**config.mk**
```make
export PLATFORM = asap7
export DESIGN_NAME = pipelined_cond_sum_adder
export DESIGN_NICKNAME = d
export VERILOG_FILES = /design/src/rtl/pipelined_cond_sum_adder.sv
export SDC_FILE = /design/constraint.sdc
export NUM_CORES = 1
export LEC_CHECK = 0
export ABC_AREA = 1
export BUFFER_PORTS_ARGS = -buffer_cell BUFx2_ASAP7_75t_R
export CORE_UTILIZATION = 60
export CORNER = WC
export CTS_BUF_LIST = BUFx8_ASAP7_75t_R BUFx16f_ASAP7_75t_R
export CTS_CLUSTER_DIAMETER = 30
export DETAILED_ROUTE_END_ITERATION = 6
export PLACE_DENSITY = 0.83
export SETUP_SLACK_MARGIN = 2.0
export SYNTH_ARGS = -nofsm -noshare
export SYNTH_HDL_FRONTEND = slang
export SYNTH_SLANG_ARGS = --single-unit
export TNS_END_PERCENT = 100
```
**constraint.sdc**
```tcl
# times in ps, capacitances in fF
create_clock -name clk -period 945 [get_ports clk]
set_clock_uncertainty 5 [all_clocks]
set_input_delay 141.75 -clock clk [delete_from_list [all_inputs] [get_ports clk]]
set_output_delay 141.75 -clock clk [all_outputs]
set_load 2 [all_outputs]
```
**src/rtl/pipelined_cond_sum_adder.sv**
```systemverilog
// rtl/pipelined_cond_sum_adder.sv - two-stage conditional-sum adder/subtractor with valid/ready flow control
module pipelined_cond_sum_adder #(
   parameter int N = 64,
   parameter int K = 8
) (
   input  logic         clk,
   input  logic         rst_n,
   input  logic         in_valid,
   output logic         in_ready,
   input  logic [N-1:0] a,
   input  logic [N-1:0] b,
   input  logic         cin,
   input  logic         sub,
   output logic         out_valid,
   input  logic         out_ready,
   output logic [N-1:0] y,
   output logic         cout,
   output logic         ovf
);

   localparam int C = N / K;

   logic         adv1, adv2;
   logic         s1_valid, s2_valid;
   logic [N-1:0] b_eff;
   logic [N-1:0] pre_sum0, pre_sum1;
   logic [C-1:0] pre_cout0, pre_cout1;

   logic [N-1:0] s1_sum0, s1_sum1;
   logic [C-1:0] s1_cout0, s1_cout1;
   logic         s1_c0, s1_a_msb, s1_b_msb;

   logic [N-1:0] res;
   logic         res_carry, res_ovf;

   assign adv2      = !s2_valid || out_ready;
   assign adv1      = !s1_valid || adv2;
   assign in_ready  = adv1;
   assign out_valid = s2_valid;

   assign b_eff = sub ? ~b : b;

   // Each chunk is summed twice, once per possible carry-in, so stage 2 only has to select.
   for (genvar i = 0; i < C; i++) begin : g_chunk
      logic [K:0] t0, t1;
      assign t0 = {1'b0, a[i*K +: K]} + {1'b0, b_eff[i*K +: K]};
      assign t1 = t0 + {{K{1'b0}}, 1'b1};
      assign pre_sum0[i*K +: K] = t0[K-1:0];
      assign pre_sum1[i*K +: K] = t1[K-1:0];
      assign pre_cout0[i]       = t0[K];
      assign pre_cout1[i]       = t1[K];
   end

   always_comb begin
      res       = '0;
      res_carry = s1_c0;
      for (int i = 0; i < C; i++) begin
         if (res_carry) begin
            res[i*K +: K] = s1_sum1[i*K +: K];
            res_carry     = s1_cout1[i];
         end else begin
            res[i*K +: K] = s1_sum0[i*K +: K];
            res_carry     = s1_cout0[i];
         end
      end
      res_ovf = (s1_a_msb == s1_b_msb) && (res[N-1] != s1_a_msb);
   end

   always_ff @(posedge clk or negedge rst_n) begin
      if (!rst_n) begin
         s1_valid <= 1'b0;
         s2_valid <= 1'b0;
      end else begin
         if (adv1) s1_valid <= in_valid;
         if (adv2) s2_valid <= s1_valid;
      end
   end

   always_ff @(posedge clk or negedge rst_n) begin
      if (!rst_n) begin
         s1_sum0  <= '0;
         s1_sum1  <= '0;
         s1_cout0 <= '0;
         s1_cout1 <= '0;
         s1_c0    <= 1'b0;
         s1_a_msb <= 1'b0;
         s1_b_msb <= 1'b0;
      end else if (adv1 && in_valid) begin
         s1_sum0  <= pre_sum0;
         s1_sum1  <= pre_sum1;
         s1_cout0 <= pre_cout0;
         s1_cout1 <= pre_cout1;
         s1_c0    <= sub | cin;
         s1_a_msb <= a[N-1];
         s1_b_msb <= b_eff[N-1];
      end
   end

   // Result registers only move when a real beat advances, so y holds through stalls and bubbles.
   always_ff @(posedge clk or negedge rst_n) begin
      if (!rst_n) begin
         y    <= '0;
         cout <= 1'b0;
         ovf  <= 1'b0;
      end else if (adv2 && s1_valid) begin
         y    <= res;
         cout <= res_carry;
         ovf  <= res_ovf;
      end
   end

endmodule

```
==> qor.json, run 1 <==
{
  "status": {
    "run_status": "finished, final reports clean"
  },
  "critical_path": {
    "worst_r2r_path_depth": 11,
    "critical_path.max_fanout": 19,
    "worstSetupEndpointType": "register",
    "critPathKind": "reg -> reg",
    "cell_with_the_biggest_individual_delay_on_the_critical_path": "DFFASRHQNx1_ASAP7_75t_R",
    "critPathLaunchType": "register",
    "worstPathRequired_ps": 1015,
    "crit_chain": "INVx4 -> NAND2x2 -> AOI21x1 -> OAI21x1 -> AOI21x1 -> OAI21x1 -> AOI21x1 -> OAI21x1 -> NAND2x2 -> NOR2x1 -> OAI22x1",
    "regToRegSetupSlack_ps": 147,
    "cp.depth": 11,
    "timing.critical_path.from": "s1_c0",
    "r2r_end": "y[59]",
    "endpoint": "y[59]",
    "critPathMaxStageDelay_ps": 128,
    "path_delay_family": "compound AO/OA/AOI/OAI gates",
    "crit_buf_inv": 1,
    "regToRegStartpoint": "s1_c0",
    "critical_path_arrival_ps": 868
  },
  "route": {
    "detailroute.wirelength.m4_um": 435,
    "postRouteAntennaNets": 0,
    "wirelength_um": 3790,
    "route.detailed.wl_per_inst_um": 1.83,
    "m2Wirelength_um": 1350,
    "vias": 14200,
    "avgViaCountPerCell": 6.84,
    "dr.pass1.iters": 4,
    "drt_drc_violations_left": 0,
    "route.m3.wl_um": 1890,
    "detail_route.iter0.violations": 243
  },
  "yosys": {
    "synth_sequential_area_ratio_pct": 38.9,
    "post-synth-top-area-fraction_pct": 38.9,
    "synthDistinctLibCells": 28,
    "post-synth-top-area-cell": "DFFASRHQNx1_ASAP7_75t_R",
    "synth_async_sr_flop_share_pct": 100,
    "mappedNetlistArea_um2": 210,
    "synth_most_common_cell": "DFFASRHQNx1_ASAP7_75t_R",
    "ys_seq_elements": 215,
    "main_area_contributors_after_synthesis": "DFFASRHQNx1_ASAP7_75t_R (39%), XOR2x2_ASAP7_75t_R (11%), NOR2x1_ASAP7_75t_R (8.6%), AO21x1_ASAP7_75t_R (7.7%), AOI21x1_ASAP7_75t_R (4.3%)",
    "synth_common_cells": "DFFASRHQNx1_ASAP7_75t_R (215), NOR2x1_ASAP7_75t_R (206), AO21x1_ASAP7_75t_R (185)",
    "synth-main-ff-cell": "DFFASRHQNx1_ASAP7_75t_R",
    "netlist_instances": 1525,
    "post_synth.cell_area_avg_um2": 0.137,
    "synth_warnings": 1
  },
  "grt": {
    "first_global_vias": 13500,
    "grt_use_total_pct": 10.8,
    "grt_overflow_total": 0,
    "grt_start_max_net_pins": 89,
    "grt_first_pass_wirelength_um": 6300
  },
  "cells_and_area": {
    "n_antenna_cell": 0,
    "multi_input_area_um2": 116,
    "areaGrowthSynthToFinish_pct": 15.2,
    "layout-drive-gt1-share_pct": 28.9,
    "layout.nets": 2063,
    "fillerInstances": 1796,
    "layout.area.seq_um2": 81.5
  },
  "flow_run": {
    "cap_viol_max_count": 0
  },
  "power_and_ir_drop": {
    "netSwitchingPower_uw": 321,
    "ir_drop_v": 0.00141,
    "pwr-share-comb_pct": 43.4,
    "power_per_cell_area_nw_per_um2": 3640,
    "netSwitchingFraction_pct": 36.5,
    "internal_power_component_uw": 557,
    "power.clock.fraction_pct": 18.8,
    "sequential_group_share_of_total_power_pct": 37.8,
    "leakagePower_nw": 2110
  },
  "cts": {
    "cts_setup_buffers": 0,
    "root_buffer": "BUFx8_ASAP7_75t_R",
    "cts_inserted_buffers": 26,
    "cts_num_sinks": 215,
    "clockBufferDepth": 3,
    "cts.htree.levels": 1,
    "tritoncts": "built",
    "cts_resized": 0,
    "clk_transition_reported_paths_ps": 23,
    "cts_hold_buf": 0,
    "worst_skew_pair.late_latency_ps": 117
  },
  "min_path": {
    "holdCritPathClass": "in -> async"
  },
  "timing": {
    "setup-violations-final": 0,
    "final_count_of_hold_timing_violations": 0,
    "slew_headroom_pct": 11.4,
    "totalNegativeSetupSlack_ps": 0,
    "fmaxAchievable_mhz": 1250,
    "slew_violations": 0,
    "period_share_pct": 84.4,
    "grt_setup_unrepaired": "false",
    "minimum_setup_slack_in_the_final_design_ps": 147,
    "min_period_ps": 798,
    "worst_pin_slew_ps": 283
  },
  "placed_design": {
    "finalWeightedCongestion": 0.553,
    "port_buffers": 201,
    "pre_cts_slack_ps": 141,
    "dpl.hpwl_um": 2870
  },
  "floorplanning": {
    "core_area_um2": 342,
    "die_w_um": 20.7,
    "die-height_um": 20.7,
    "num_io_pins": 202,
    "die_area_um2": 428,
    "initial_core_util_pct": 61.3,
    "rows": 68
  }
}
## layout by cell type, fill, tap and decap left out
cell type	n
BUFx5_ASAP7_75t_R	5
BUFx2_ASAP7_75t_R	202
NAND3x1_ASAP7_75t_R	10
DFFASRHQNx1_ASAP7_75t_R	215
BUFx8_ASAP7_75t_R	33
AOI22x1_ASAP7_75t_R	6
MAJx2_ASAP7_75t_R	4
OR2x2_ASAP7_75t_R	14
INVx3_ASAP7_75t_R	2
OA21x2_ASAP7_75t_R	25
TIEHIx1_ASAP7_75t_R	215
INVx1_ASAP7_75t_R	187
AOI211x1_ASAP7_75t_R	1
OR3x1_ASAP7_75t_R	22
FAx1_ASAP7_75t_R	4
CKINVDCx5p33_ASAP7_75t_R	1
NAND2x2_ASAP7_75t_R	3
OA211x2_ASAP7_75t_R	18
AND2x2_ASAP7_75t_R	78
NOR2x1_ASAP7_75t_R	206
BUFx6f_ASAP7_75t_R	4
INVx4_ASAP7_75t_R	2
OAI21x1_ASAP7_75t_R	65
OAI22x1_ASAP7_75t_R	51
AO21x1_ASAP7_75t_R	185
INVx2_ASAP7_75t_R	4
XNOR2x2_ASAP7_75t_R	25
NAND2x1_ASAP7_75t_R	104
AND3x1_ASAP7_75t_R	26
XOR2x2_ASAP7_75t_R	140
BUFx3_ASAP7_75t_R	1
AOI21x1_ASAP7_75t_R	78
AO22x1_ASAP7_75t_R	4
## cells by family after synthesis
kind of cell | synth area share [%]
simple gates | 19.8
compound gates | 22.2
buf+inv | 5.85
flops | 38.9
xor+xnor | 12.6
fa+ha+maj | 0.640
other cells | 0.0209
## sequential cells by signal (all words and copies together) (netlist names), 8 cells and up
register	flops
y	64
s1_sum1	64
s1_cout0	8
s1_cout1	8
s1_sum0	64
## worst min path at each step
stage,slack [ps],endpoint,cells past startpoint,from
final,31,s1_sum1[56],1,rst_n
after detailed placement,77,s1_sum1[25],1,s1_sum1[25]
after global routing,28,out_valid,2,out_ready
after floorplan,73,s1_sum1[10],1,s1_sum1[10]
after CTS,30,out_valid,2,out_ready
after global placement,76,s1_sum1[10],1,s1_sum1[10]
## per-stage QoR
step / hold slack (ps) / instance area (um2) / std cells / utilization (%) / power, mW
finish: 30.9 / 241 / 2076 / 70.6 / 0.880
global route: 28.2 / 241 / 2076 / 70.6 / 0.912
CTS: 29.9 / 241 / 2076 / 70.6 / 0.882
detailed placement: 76.7 / 235 / 2033 / 68.7 / 0.718
global placement: 75.9 / 235 / 2033 / 68.7 / 0.712
floorplan: 72.6 / 219 / 1739 / - / 0.640
## final cells by class
type / instances / area share (%)
inverters: 185 / 3.40
clock buffers: 32 / 2.32
tie cells: 215 / 3.90
multi-input cells: 1069 / 47.9
clock inverters: 11 / 0.350
repair buffers: 213 / 6.69
well taps: 136 / 1.64
flip-flops and latches: 215 / 33.8
## per-layer routing
layer / vias up / global-route usage (%) / share of wire, %
M1: 5499 / - / -
M4: 139 / 2.30 / 11
M2: 7650 / 25.8 / 36
M7: - / 0 / 0
M3: 907 / 22.5 / 50
M5: 0 / 2.09 / 3.0
M6: 0 / 0 / 0
## power by group through the flow
stage | logic, mW | clock network [mW] | registers (mW)
5_1_grt | 0.402 | 0.174 | 0.337
4_1_cts | 0.383 | 0.166 | 0.333
3_3_place_gp | 0.377 | 0 | 0.335
6_report | 0.382 | 0.165 | 0.333
3_5_place_dp | 0.382 | 0 | 0.336
2_1_floorplan | 0.311 | 0 | 0.329
No activity file was read; power rests on OpenSTA's default activity.
==> inputs of run 2 (changes only) <==
Settings changed: ABC_AREA 1 to 0.
Clock period 945 ps to 780 ps, I/O delays scaled along.
==> qor.json, run 2 <==
{
  "route": {
    "avgViaCountPerCell": {"value": 7.13, "change": "+4.2%"},
    "drt_drc_violations_left": {"value": 0, "change": "unchanged"},
    "dr.pass1.iters": {"value": 4, "change": "unchanged"},
    "vias": {"value": 16200, "change": "+14%"},
    "route.detailed.wl_per_inst": {"value": 1.93, "unit": "um", "change": "+5.7%"},
    "detailroute.wirelength.m4": {"value": 512, "unit": "um", "change": "+18%"},
    "postRouteAntennaNets": {"value": 0, "change": "unchanged"},
    "route.m3.wl": {"value": 2190, "unit": "um", "change": "+16%"},
    "m2Wirelength": {"value": 1550, "unit": "um", "change": "+15%"},
    "wirelength": {"value": 4390, "unit": "um", "change": "+16%"},
    "detail_route.iter0.violations": {"value": 331, "change": "+36%"}
  },
  "grt": {
    "grt_use_total": {"value": 11.1, "unit": "%", "change": "+0.33 points"},
    "grt_start_max_net_pins": {"value": 78, "change": "-12%"},
    "grt_overflow_total": {"value": 0, "change": "unchanged"},
    "grt_first_pass_wirelength": {"value": 7140, "unit": "um", "change": "+13%"},
    "first_global_vias": {"value": 14900, "change": "+11%"}
  },
  "floorplanning": {
    "rows": {"value": 72, "change": "+5.9%"},
    "num_io_pins": {"value": 202, "change": "unchanged"},
    "initial_core_util": {"value": 60.9, "unit": "%", "change": "-0.33 points"},
    "die-height": {"value": 21.7, "unit": "um", "change": "+4.9%"},
    "core_area": {"value": 382, "unit": "um2", "change": "+12%"},
    "die_w": {"value": 21.7, "unit": "um", "change": "+4.9%"},
    "die_area": {"value": 471, "unit": "um2", "change": "+10%"}
  },
  "min_path": {
    "min_delay_worst_endpoint": "out_valid",
    "hold_path.startpoint": "out_ready",
    "holdCritPathClass": "in -> reg",
    "worst_hold_path.num_cells": 2
  },
  "yosys": {
    "main_area_contributors_after_synthesis": "DFFASRHQNx1_ASAP7_75t_R (35%), XNOR2x2_ASAP7_75t_R (10%), AO21x1_ASAP7_75t_R (7.6%), OA211x2_ASAP7_75t_R (6.1%), XOR2x2_ASAP7_75t_R (5.6%)",
    "synth_most_common_cell": "INVx1_ASAP7_75t_R",
    "synthDistinctLibCells": {"value": 39, "change": "+39%"},
    "post-synth-top-area-fraction": {"value": 35.0, "unit": "%", "change": "-3.9 points"},
    "mappedNetlistArea": {"value": 233, "unit": "um2", "change": "+11%"},
    "netlist_instances": {"value": 1729, "change": "+13%"},
    "synth-main-ff-cell": "DFFASRHQNx1_ASAP7_75t_R",
    "synth_sequential_area_ratio": {"value": 35.0, "unit": "%", "change": "-3.9 points"},
    "synth_common_cells": "INVx1_ASAP7_75t_R (240), DFFASRHQNx1_ASAP7_75t_R (215), AO21x1_ASAP7_75t_R (203)",
    "synth_warnings": {"value": 1, "change": "unchanged"},
    "synth_async_sr_flop_share": {"value": 100, "unit": "%", "change": "unchanged"},
    "post-synth-top-area-cell": "DFFASRHQNx1_ASAP7_75t_R",
    "post_synth.cell_area_avg": {"value": 0.135, "unit": "um2", "change": "-2.0%"},
    "ys_seq_elements": {"value": 215, "change": "unchanged"}
  },
  "critical_path": {
    "regToRegStartpoint": "s1_c0",
    "r2r_end": "ovf",
    "worstPathRequired": {"value": 868, "unit": "ps", "change": "-147 ps"},
    "regToRegSetupSlack": {"value": 51, "unit": "ps", "change": "-96 ps"},
    "critPathKind": "reg -> reg",
    "critPathLaunchType": "register",
    "worstSetupEndpointType": "register",
    "critical_path_arrival": {"value": 817, "unit": "ps", "change": "-51 ps"},
    "worst_r2r_path_depth": {"value": 11, "change": "unchanged"},
    "critical_path.max_fanout": {"value": 18, "change": "-1"}
  },
  "timing": {
    "fmaxAchievable": {"value": 1370, "unit": "MHz", "change": "+9.4%"},
    "grt_setup_unrepaired": "false",
    "slew_headroom": {"value": 17.9, "unit": "%", "change": "+6.5 points"},
    "min_period": {"value": 729, "unit": "ps", "change": "-68.7 ps"},
    "slew_violations": {"value": 0, "change": "unchanged"},
    "period_share": {"value": 93.5, "unit": "%", "change": "+9.1 points"},
    "worst_pin_slew": {"value": 263, "unit": "ps", "change": "-20.7 ps"},
    "final_count_of_hold_timing_violations": {"value": 0, "change": "unchanged"},
    "setup-violations-final": {"value": 0, "change": "unchanged"},
    "hold_ws": {"value": 11.6, "unit": "ps", "change": "-19.3 ps"}
  },
  "power_and_ir_drop": {
    "power.clock.fraction": {"value": 18.0, "unit": "%", "change": "-0.8 points"},
    "netSwitchingFraction": {"value": 33.5, "unit": "%", "change": "-2.9 points"},
    "internal_power_component": {"value": 712, "unit": "uW", "change": "+28%"},
    "leakagePower": {"value": 2400, "unit": "nW", "change": "+14%"},
    "sequential_group_share_of_total_power": {"value": 36.2, "unit": "%", "change": "-1.6 points"},
    "netSwitchingPower": {"value": 360, "unit": "uW", "change": "+12%"},
    "pwr-share-comb": {"value": 45.8, "unit": "%", "change": "+2.4 points"},
    "power_per_cell_area": {"value": 4080, "unit": "nW/um2", "change": "+12%"},
    "fin_total_pwr": {"value": 1.07, "unit": "mW", "change": "+22%"},
    "ir_drop": {"value": 0.00159, "unit": "V", "change": "+13%"}
  },
  "cells_and_area": {
    "fillerInstances": {"value": 2003, "change": "+12%"},
    "layout-drive-gt1-share": {"value": 41.1, "unit": "%", "change": "+12 points"},
    "n_antenna_cell": {"value": 0, "change": "unchanged"},
    "reg_top3": "s1_sum0 (64), s1_sum1 (64), y (64)",
    "multi_input_area": {"value": 134, "unit": "um2", "change": "+15%"},
    "layout.area.seq": {"value": 81.5, "unit": "um2", "change": "unchanged"},
    "layout.nets": {"value": 2254, "change": "+9.3%"},
    "layout_common_cells": "INVx1_ASAP7_75t_R (247), BUFx2_ASAP7_75t_R (220), DFFASRHQNx1_ASAP7_75t_R (215), TIEHIx1_ASAP7_75t_R (215), AO21x1_ASAP7_75t_R (203)",
    "areaGrowthSynthToFinish_pct": 13.1,
    "fin_cells": {"value": 2274, "change": "+9.5%"},
    "mostFrequentLayoutCell": "INVx1_ASAP7_75t_R"
  },
  "cts": {
    "cts_num_sinks": {"value": 215, "change": "unchanged"},
    "tritoncts": "built",
    "cts_inserted_buffers": {"value": 26, "change": "unchanged"},
    "cts_resized": {"value": 0, "change": "unchanged"},
    "root_buffer": "BUFx8_ASAP7_75t_R",
    "clockBufferDepth": {"value": 3, "change": "unchanged"},
    "cts_setup_buffers": {"value": 0, "change": "unchanged"},
    "cts_hold_buf": {"value": 0, "change": "unchanged"},
    "clk_transition_reported_paths": {"value": 23, "unit": "ps", "change": "about the same"},
    "worst_skew_pair.late_latency": {"value": 120, "unit": "ps", "change": "+3 ps"},
    "cts.htree.levels": {"value": 1, "change": "unchanged"}
  },
  "placed_design": {
    "port_buffers": {"value": 201, "change": "unchanged"},
    "post-place-cells": {"value": 2232, "change": "+9.8%"},
    "finalWeightedCongestion": {"value": 0.571, "change": "+3.1%"},
    "dpl.hpwl": {"value": 3340, "unit": "um", "change": "+16%"}
  },
  "status": {
    "run_status": "finished, final reports clean"
  },
  "flow_run": {
    "cap_viol_max_count": {"value": 0, "change": "unchanged"}
  }
}
==> run 2: stage by stage <==
| stage | setup WS [ps] | utilization (%) | instance area [um2] | setup TNS, ps |
|---|---|---|---|---|
| 4_1_cts | 52.7 | 68.9 | 263 | 0 |
| 3_5_place_dp | 28.1 | 67.3 | 257 | 0 |
| 2_1_floorplan | -67.2 | - | 244 | -195 |
| 3_3_place_gp | 36.1 | 67.3 | 257 | 0 |
| 5_1_grt | 16.5 | 68.9 | 263 | 0 |
| 6_report | 50.8 | 68.9 | 263 | 0 |
==> run 2: per-layer routing <==
metal | global-route usage [%] | part of all wire, %
M2 | 26.3 | 35
M3 | 23.0 | 50
M4 | 2.40 | 12
M5 | 2.49 | 3.1
M6 | 0 | 0
M7 | 0 | 0
==> run 2: critical path, stage by stage (launching register included) <==
cell and delay, ps:
DFFASRHQNx1_ASAP7_75t_R 109, INVx2_ASAP7_75t_R 34, AO21x1_ASAP7_75t_R 52, AO21x1_ASAP7_75t_R 49
AO21x1_ASAP7_75t_R 48, AOI211x1_ASAP7_75t_R 52, AOI211x1_ASAP7_75t_R 56, AOI21x1_ASAP7_75t_R 44
OAI21x1_ASAP7_75t_R 118, AO21x1_ASAP7_75t_R 69, AO21x1_ASAP7_75t_R 31, OA21x2_ASAP7_75t_R 30
==> run 2: area by class of cell <==
cell class / instances / area share, %
flip-flops and latches: 215 / 31.0
repair buffers: 237 / 6.84
multi-input cells: 1180 / 50.7
inverters: 241 / 4.02
clock inverters: 11 / 0.205
clock buffers: 31 / 2.06
well taps: 144 / 1.59
tie cells: 215 / 3.57
==> run 2: power by group through the flow <==
stage,Clock [mW],Sequential (mW),Combinational [mW]
after CTS,0.195,0.389,0.494
after global routing,0.204,0.393,0.518
after floorplan,0,0.389,0.407
final,0.194,0.389,0.492
after global placement,0,0.393,0.485
after detailed placement,0,0.394,0.492
==> run 2: kinds of logic (layout without fill, tap and decap cells) <==
family          after synthesis  count (layout)  share of synthesized area [%]
buf+inv                     333             520                           7.60
other cells                   1             215                         0.0188
flops                       215             215                           35.0
simple gates                377             377                           14.5
compound gates              548             548                           25.5
xor+xnor                    228             228                           15.7
fa+ha+maj                    27              27                           1.65
==> run 2: worst max-delay path by stage <==
| stage | from | endpoint | slack, ps | cells past startpoint |
|---|---|---|---|---|
| after global placement | sub | s1_sum1[63] | 36 | 11 |
| after detailed placement | sub | s1_sum1[63] | 28 | 11 |
| after floorplan | sub | s1_sum1[55] | -67 | 20 |
| after CTS | s1_c0 | ovf | 53 | 11 |
| final | s1_c0 | ovf | 51 | 11 |
| after global routing | s1_c0 | ovf | 17 | 11 |
==> inputs of run 3 (changes only) <==
Settings changed: HOLD_SLACK_MARGIN set to 12.0.
==> qor.json, run 3 (synthesis results as in run 2) <==
{
  "status": {
    "run_status": "finished, final reports clean"
  },
  "timing": {
    "slew_violations": {"value": 0, "change": "unchanged"},
    "period_share": {"value": 93.3, "unit": "%", "change": "-0.18 points"},
    "setup-violations-final": {"value": 0, "change": "unchanged"},
    "min_period": {"value": 728, "unit": "ps", "change": "-1.39 ps"},
    "worst_pin_slew": {"value": 261, "unit": "ps", "change": "-2.03 ps"},
    "fmaxAchievable": {"value": 1370, "unit": "MHz", "change": "+0.19%"},
    "grt_setup_unrepaired": "false",
    "totalNegativeSetupSlack": {"value": 0, "unit": "ps", "change": "unchanged"},
    "slew_headroom": {"value": 18.5, "unit": "%", "change": "+0.63 points"},
    "final_count_of_hold_timing_violations": {"value": 0, "change": "unchanged"},
    "minimum_setup_slack_in_the_final_design": {"value": 52.2, "unit": "ps", "change": "+1.39 ps"}
  },
  "placed_design": {
    "finalWeightedCongestion": {"value": 0.571, "change": "unchanged"},
    "pre_cts_slack": {"value": 28.1, "unit": "ps", "change": "unchanged"},
    "port_buffers": {"value": 201, "change": "unchanged"},
    "post-place-cells": {"value": 2232, "change": "unchanged"},
    "dpl.hpwl": {"value": 3340, "unit": "um", "change": "unchanged"},
    "placed_area": {"value": 257, "unit": "um2", "change": "unchanged"}
  },
  "cts": {
    "clockBufferDepth": {"value": 3, "change": "unchanged"},
    "root_buffer": "BUFx8_ASAP7_75t_R",
    "cts.htree.levels": {"value": 1, "change": "unchanged"},
    "clk_transition_reported_paths": {"value": 22, "unit": "ps", "change": "about the same"},
    "cts_num_sinks": {"value": 215, "change": "unchanged"},
    "worst_skew_pair.late_latency": {"value": 119, "unit": "ps", "change": "about the same"},
    "tritoncts": "built",
    "cts_inserted_buffers": {"value": 26, "change": "unchanged"}
  },
  "grt": {
    "first_global_vias": {"value": 14900, "change": "+0.040%"},
    "grt_start_max_net_pins": {"value": 78, "change": "unchanged"},
    "grt_overflow_total": {"value": 0, "change": "unchanged"},
    "grt_use_total": {"value": 11.1, "unit": "%", "change": "unchanged"},
    "grt_first_pass_wirelength": {"value": 7140, "unit": "um", "change": "about the same"}
  },
  "critical_path": {
    "worst_r2r_path_depth": {"value": 11, "change": "unchanged"},
    "worstPathRequired": {"value": 868, "unit": "ps", "change": "about the same"},
    "r2r_end": "ovf",
    "cell_with_the_biggest_individual_delay_on_the_critical_path": "OAI21x1_ASAP7_75t_R",
    "regToRegSetupSlack": {"value": 52, "unit": "ps", "change": "about the same"},
    "timing.critical_path.mode_cell": "AO21x1_ASAP7_75t_R",
    "worstSetupEndpointType": "register",
    "critical_path.max_fanout": {"value": 18, "change": "unchanged"},
    "regToRegStartpoint": "s1_c0",
    "crit_chain": "INVx2 -> AO21x1 -> AO21x1 -> AO21x1 -> AOI211x1 -> AOI211x1 -> AOI21x1 -> OAI21x1 -> AO21x1 -> AO21x1 -> OA21x2",
    "critPathLaunchType": "register",
    "critPathKind": "reg -> reg",
    "critical_path_arrival": {"value": 816, "unit": "ps", "change": "-2 ps"},
    "critPathMaxStageDelay": {"value": 118, "unit": "ps", "change": "about the same"}
  },
  "min_path": {
    "hold_path.startpoint": "out_ready",
    "min_delay_worst_endpoint": "out_valid",
    "worst_hold_path.num_cells": {"value": 3, "change": "+1"},
    "holdCritPathClass": "in -> reg"
  },
  "power_and_ir_drop": {
    "power_per_cell_area": {"value": 4080, "unit": "nW/um2", "change": "about the same"},
    "sequential_group_share_of_total_power": {"value": 36.2, "unit": "%", "change": "about the same"},
    "power.clock.fraction": {"value": 18.0, "unit": "%", "change": "about the same"},
    "leakagePower": {"value": 2400, "unit": "nW", "change": "about the same"},
    "internal_power_component": {"value": 712, "unit": "uW", "change": "about the same"},
    "netSwitchingFraction": {"value": 33.5, "unit": "%", "change": "about the same"},
    "netSwitchingPower": {"value": 360, "unit": "uW", "change": "about the same"},
    "pwr-share-comb": {"value": 45.8, "unit": "%", "change": "about the same"},
    "ir_drop": {"value": 0.00160, "unit": "V", "change": "+0.49%"}
  },
  "route": {
    "detail_route.iter0.violations": {"value": 346, "change": "+4.5%"},
    "vias": {"value": 16300, "change": "+0.33%"},
    "wirelength": {"value": 4400, "unit": "um", "change": "+0.16%"},
    "drt_drc_violations_left": {"value": 0, "change": "unchanged"},
    "route.detailed.wl_per_inst": {"value": 1.93, "unit": "um", "change": "about the same"},
    "avgViaCountPerCell": {"value": 7.14, "change": "+0.25%"},
    "dr.pass1.iters": {"value": 4, "change": "unchanged"},
    "postRouteAntennaNets": {"value": 0, "change": "unchanged"}
  },
  "cells_and_area": {
    "layout-drive-gt1-share": {"value": 41.2, "unit": "%", "change": "+0.055 points"},
    "layout_common_cells": "INVx1_ASAP7_75t_R (247), BUFx2_ASAP7_75t_R (222), DFFASRHQNx1_ASAP7_75t_R (215), TIEHIx1_ASAP7_75t_R (215), AO21x1_ASAP7_75t_R (203)",
    "layout.nets": {"value": 2256, "change": "+0.089%"},
    "design_area": {"value": 263, "unit": "um2", "change": "about the same"},
    "mostFrequentLayoutCell": "INVx1_ASAP7_75t_R",
    "areaGrowthSynthToFinish": {"value": 13.2, "unit": "%", "change": "about the same"},
    "fin_util": {"value": 68.9, "unit": "%", "change": "about the same"},
    "n_antenna_cell": {"value": 0, "change": "unchanged"},
    "fillerInstances": {"value": 2000, "change": "-0.15%"},
    "fin_cells": {"value": 2276, "change": "+0.088%"},
    "reg_top3": "s1_sum0 (64), s1_sum1 (64), y (64)"
  },
  "floorplanning": {
    "die-height": {"value": 21.7, "unit": "um", "change": "unchanged"},
    "core_area": {"value": 382, "unit": "um2", "change": "unchanged"},
    "initial_core_util": {"value": 60.9, "unit": "%", "change": "unchanged"},
    "rows": {"value": 72, "change": "unchanged"},
    "num_io_pins": {"value": 202, "change": "unchanged"},
    "die_area": {"value": 471, "unit": "um2", "change": "unchanged"},
    "die_w": {"value": 21.7, "unit": "um", "change": "unchanged"}
  },
  "flow_run": {
    "cap_viol_max_count": {"value": 0, "change": "unchanged"}
  }
}
run 3: timing repair:
item | in CTS | in global routing
setup buffers | 0 | 0
hold buffers | 1 | 1
resized for setup | 0 | 0
hold endpoints to repair | 1 | 6
run 3: power groups by stage:
stage | Combinational (mW) | Sequential [mW] | Clock (mW)
floorplan | 0.407 | 0.389 | 0
global placement | 0.485 | 0.393 | 0
detailed placement | 0.492 | 0.394 | 0
CTS | 0.494 | 0.389 | 0.195
global route | 0.518 | 0.393 | 0.204
finish | 0.492 | 0.389 | 0.194
run 3: worst max-delay path by stage:
| stage | startpoint | to | slack (ps) | depth (start not counted) |
|---|---|---|---|---|
| 3_5_place_dp | sub | s1_sum1[63] | 28 | 11 |
| 6_report | s1_c0 | ovf | 52 | 11 |
| 5_1_grt | s1_c0 | ovf | 17 | 11 |
| 3_3_place_gp | sub | s1_sum1[63] | 36 | 11 |
| 2_1_floorplan | sub | s1_sum1[55] | -67 | 20 |
| 4_1_cts | s1_c0 | ovf | 53 | 11 |
run 3: cell type report:
| class | instances | area, um2 | area share [%] |
|---|---|---|---|
| clock buffers | 31 | 5.42 | 2.06 |
| clock inverters | 11 | 0.539 | 0.205 |
| inverters | 241 | 10.6 | 4.02 |
| multi-input cells | 1180 | 134 | 50.7 |
| flip-flops and latches | 215 | 81.5 | 30.9 |
| well taps | 144 | 4.20 | 1.59 |
| tie cells | 215 | 9.40 | 3.57 |
| repair buffers | 239 | 18.2 | 6.90 |
run 3: per-stage QoR:
| stage | power [mW] | hold slack, ps |
|---|---|---|
| 2_1_floorplan | 0.796 | 74.1 |
| 3_3_place_gp | 0.878 | 77.0 |
| 4_1_cts | 1.08 | 16.8 |
| 6_report | 1.07 | 37.1 |
| 5_1_grt | 1.12 | 30.6 |
| 3_5_place_dp | 0.886 | 78.9 |
run 3: routing by layer:
metal	global-route usage [%]	vias to the layer above	part of all wire [%]	wire length [um]
M1	-	6291	-	-
M2	26.3	8866	35	1550
M3	23.1	964	50	2200
M4	2.40	138	12	509
M5	2.43	0	3.0	130
M6	0	0	0	0
M7	0	-	0	0
run 3: critical path: cells and delay by family, from the launching register on:
family                 cells  cell delay (ps)
DFF                        1              109
buffers and inverters      1               34
AOI/OAI and AO/OA         10              548
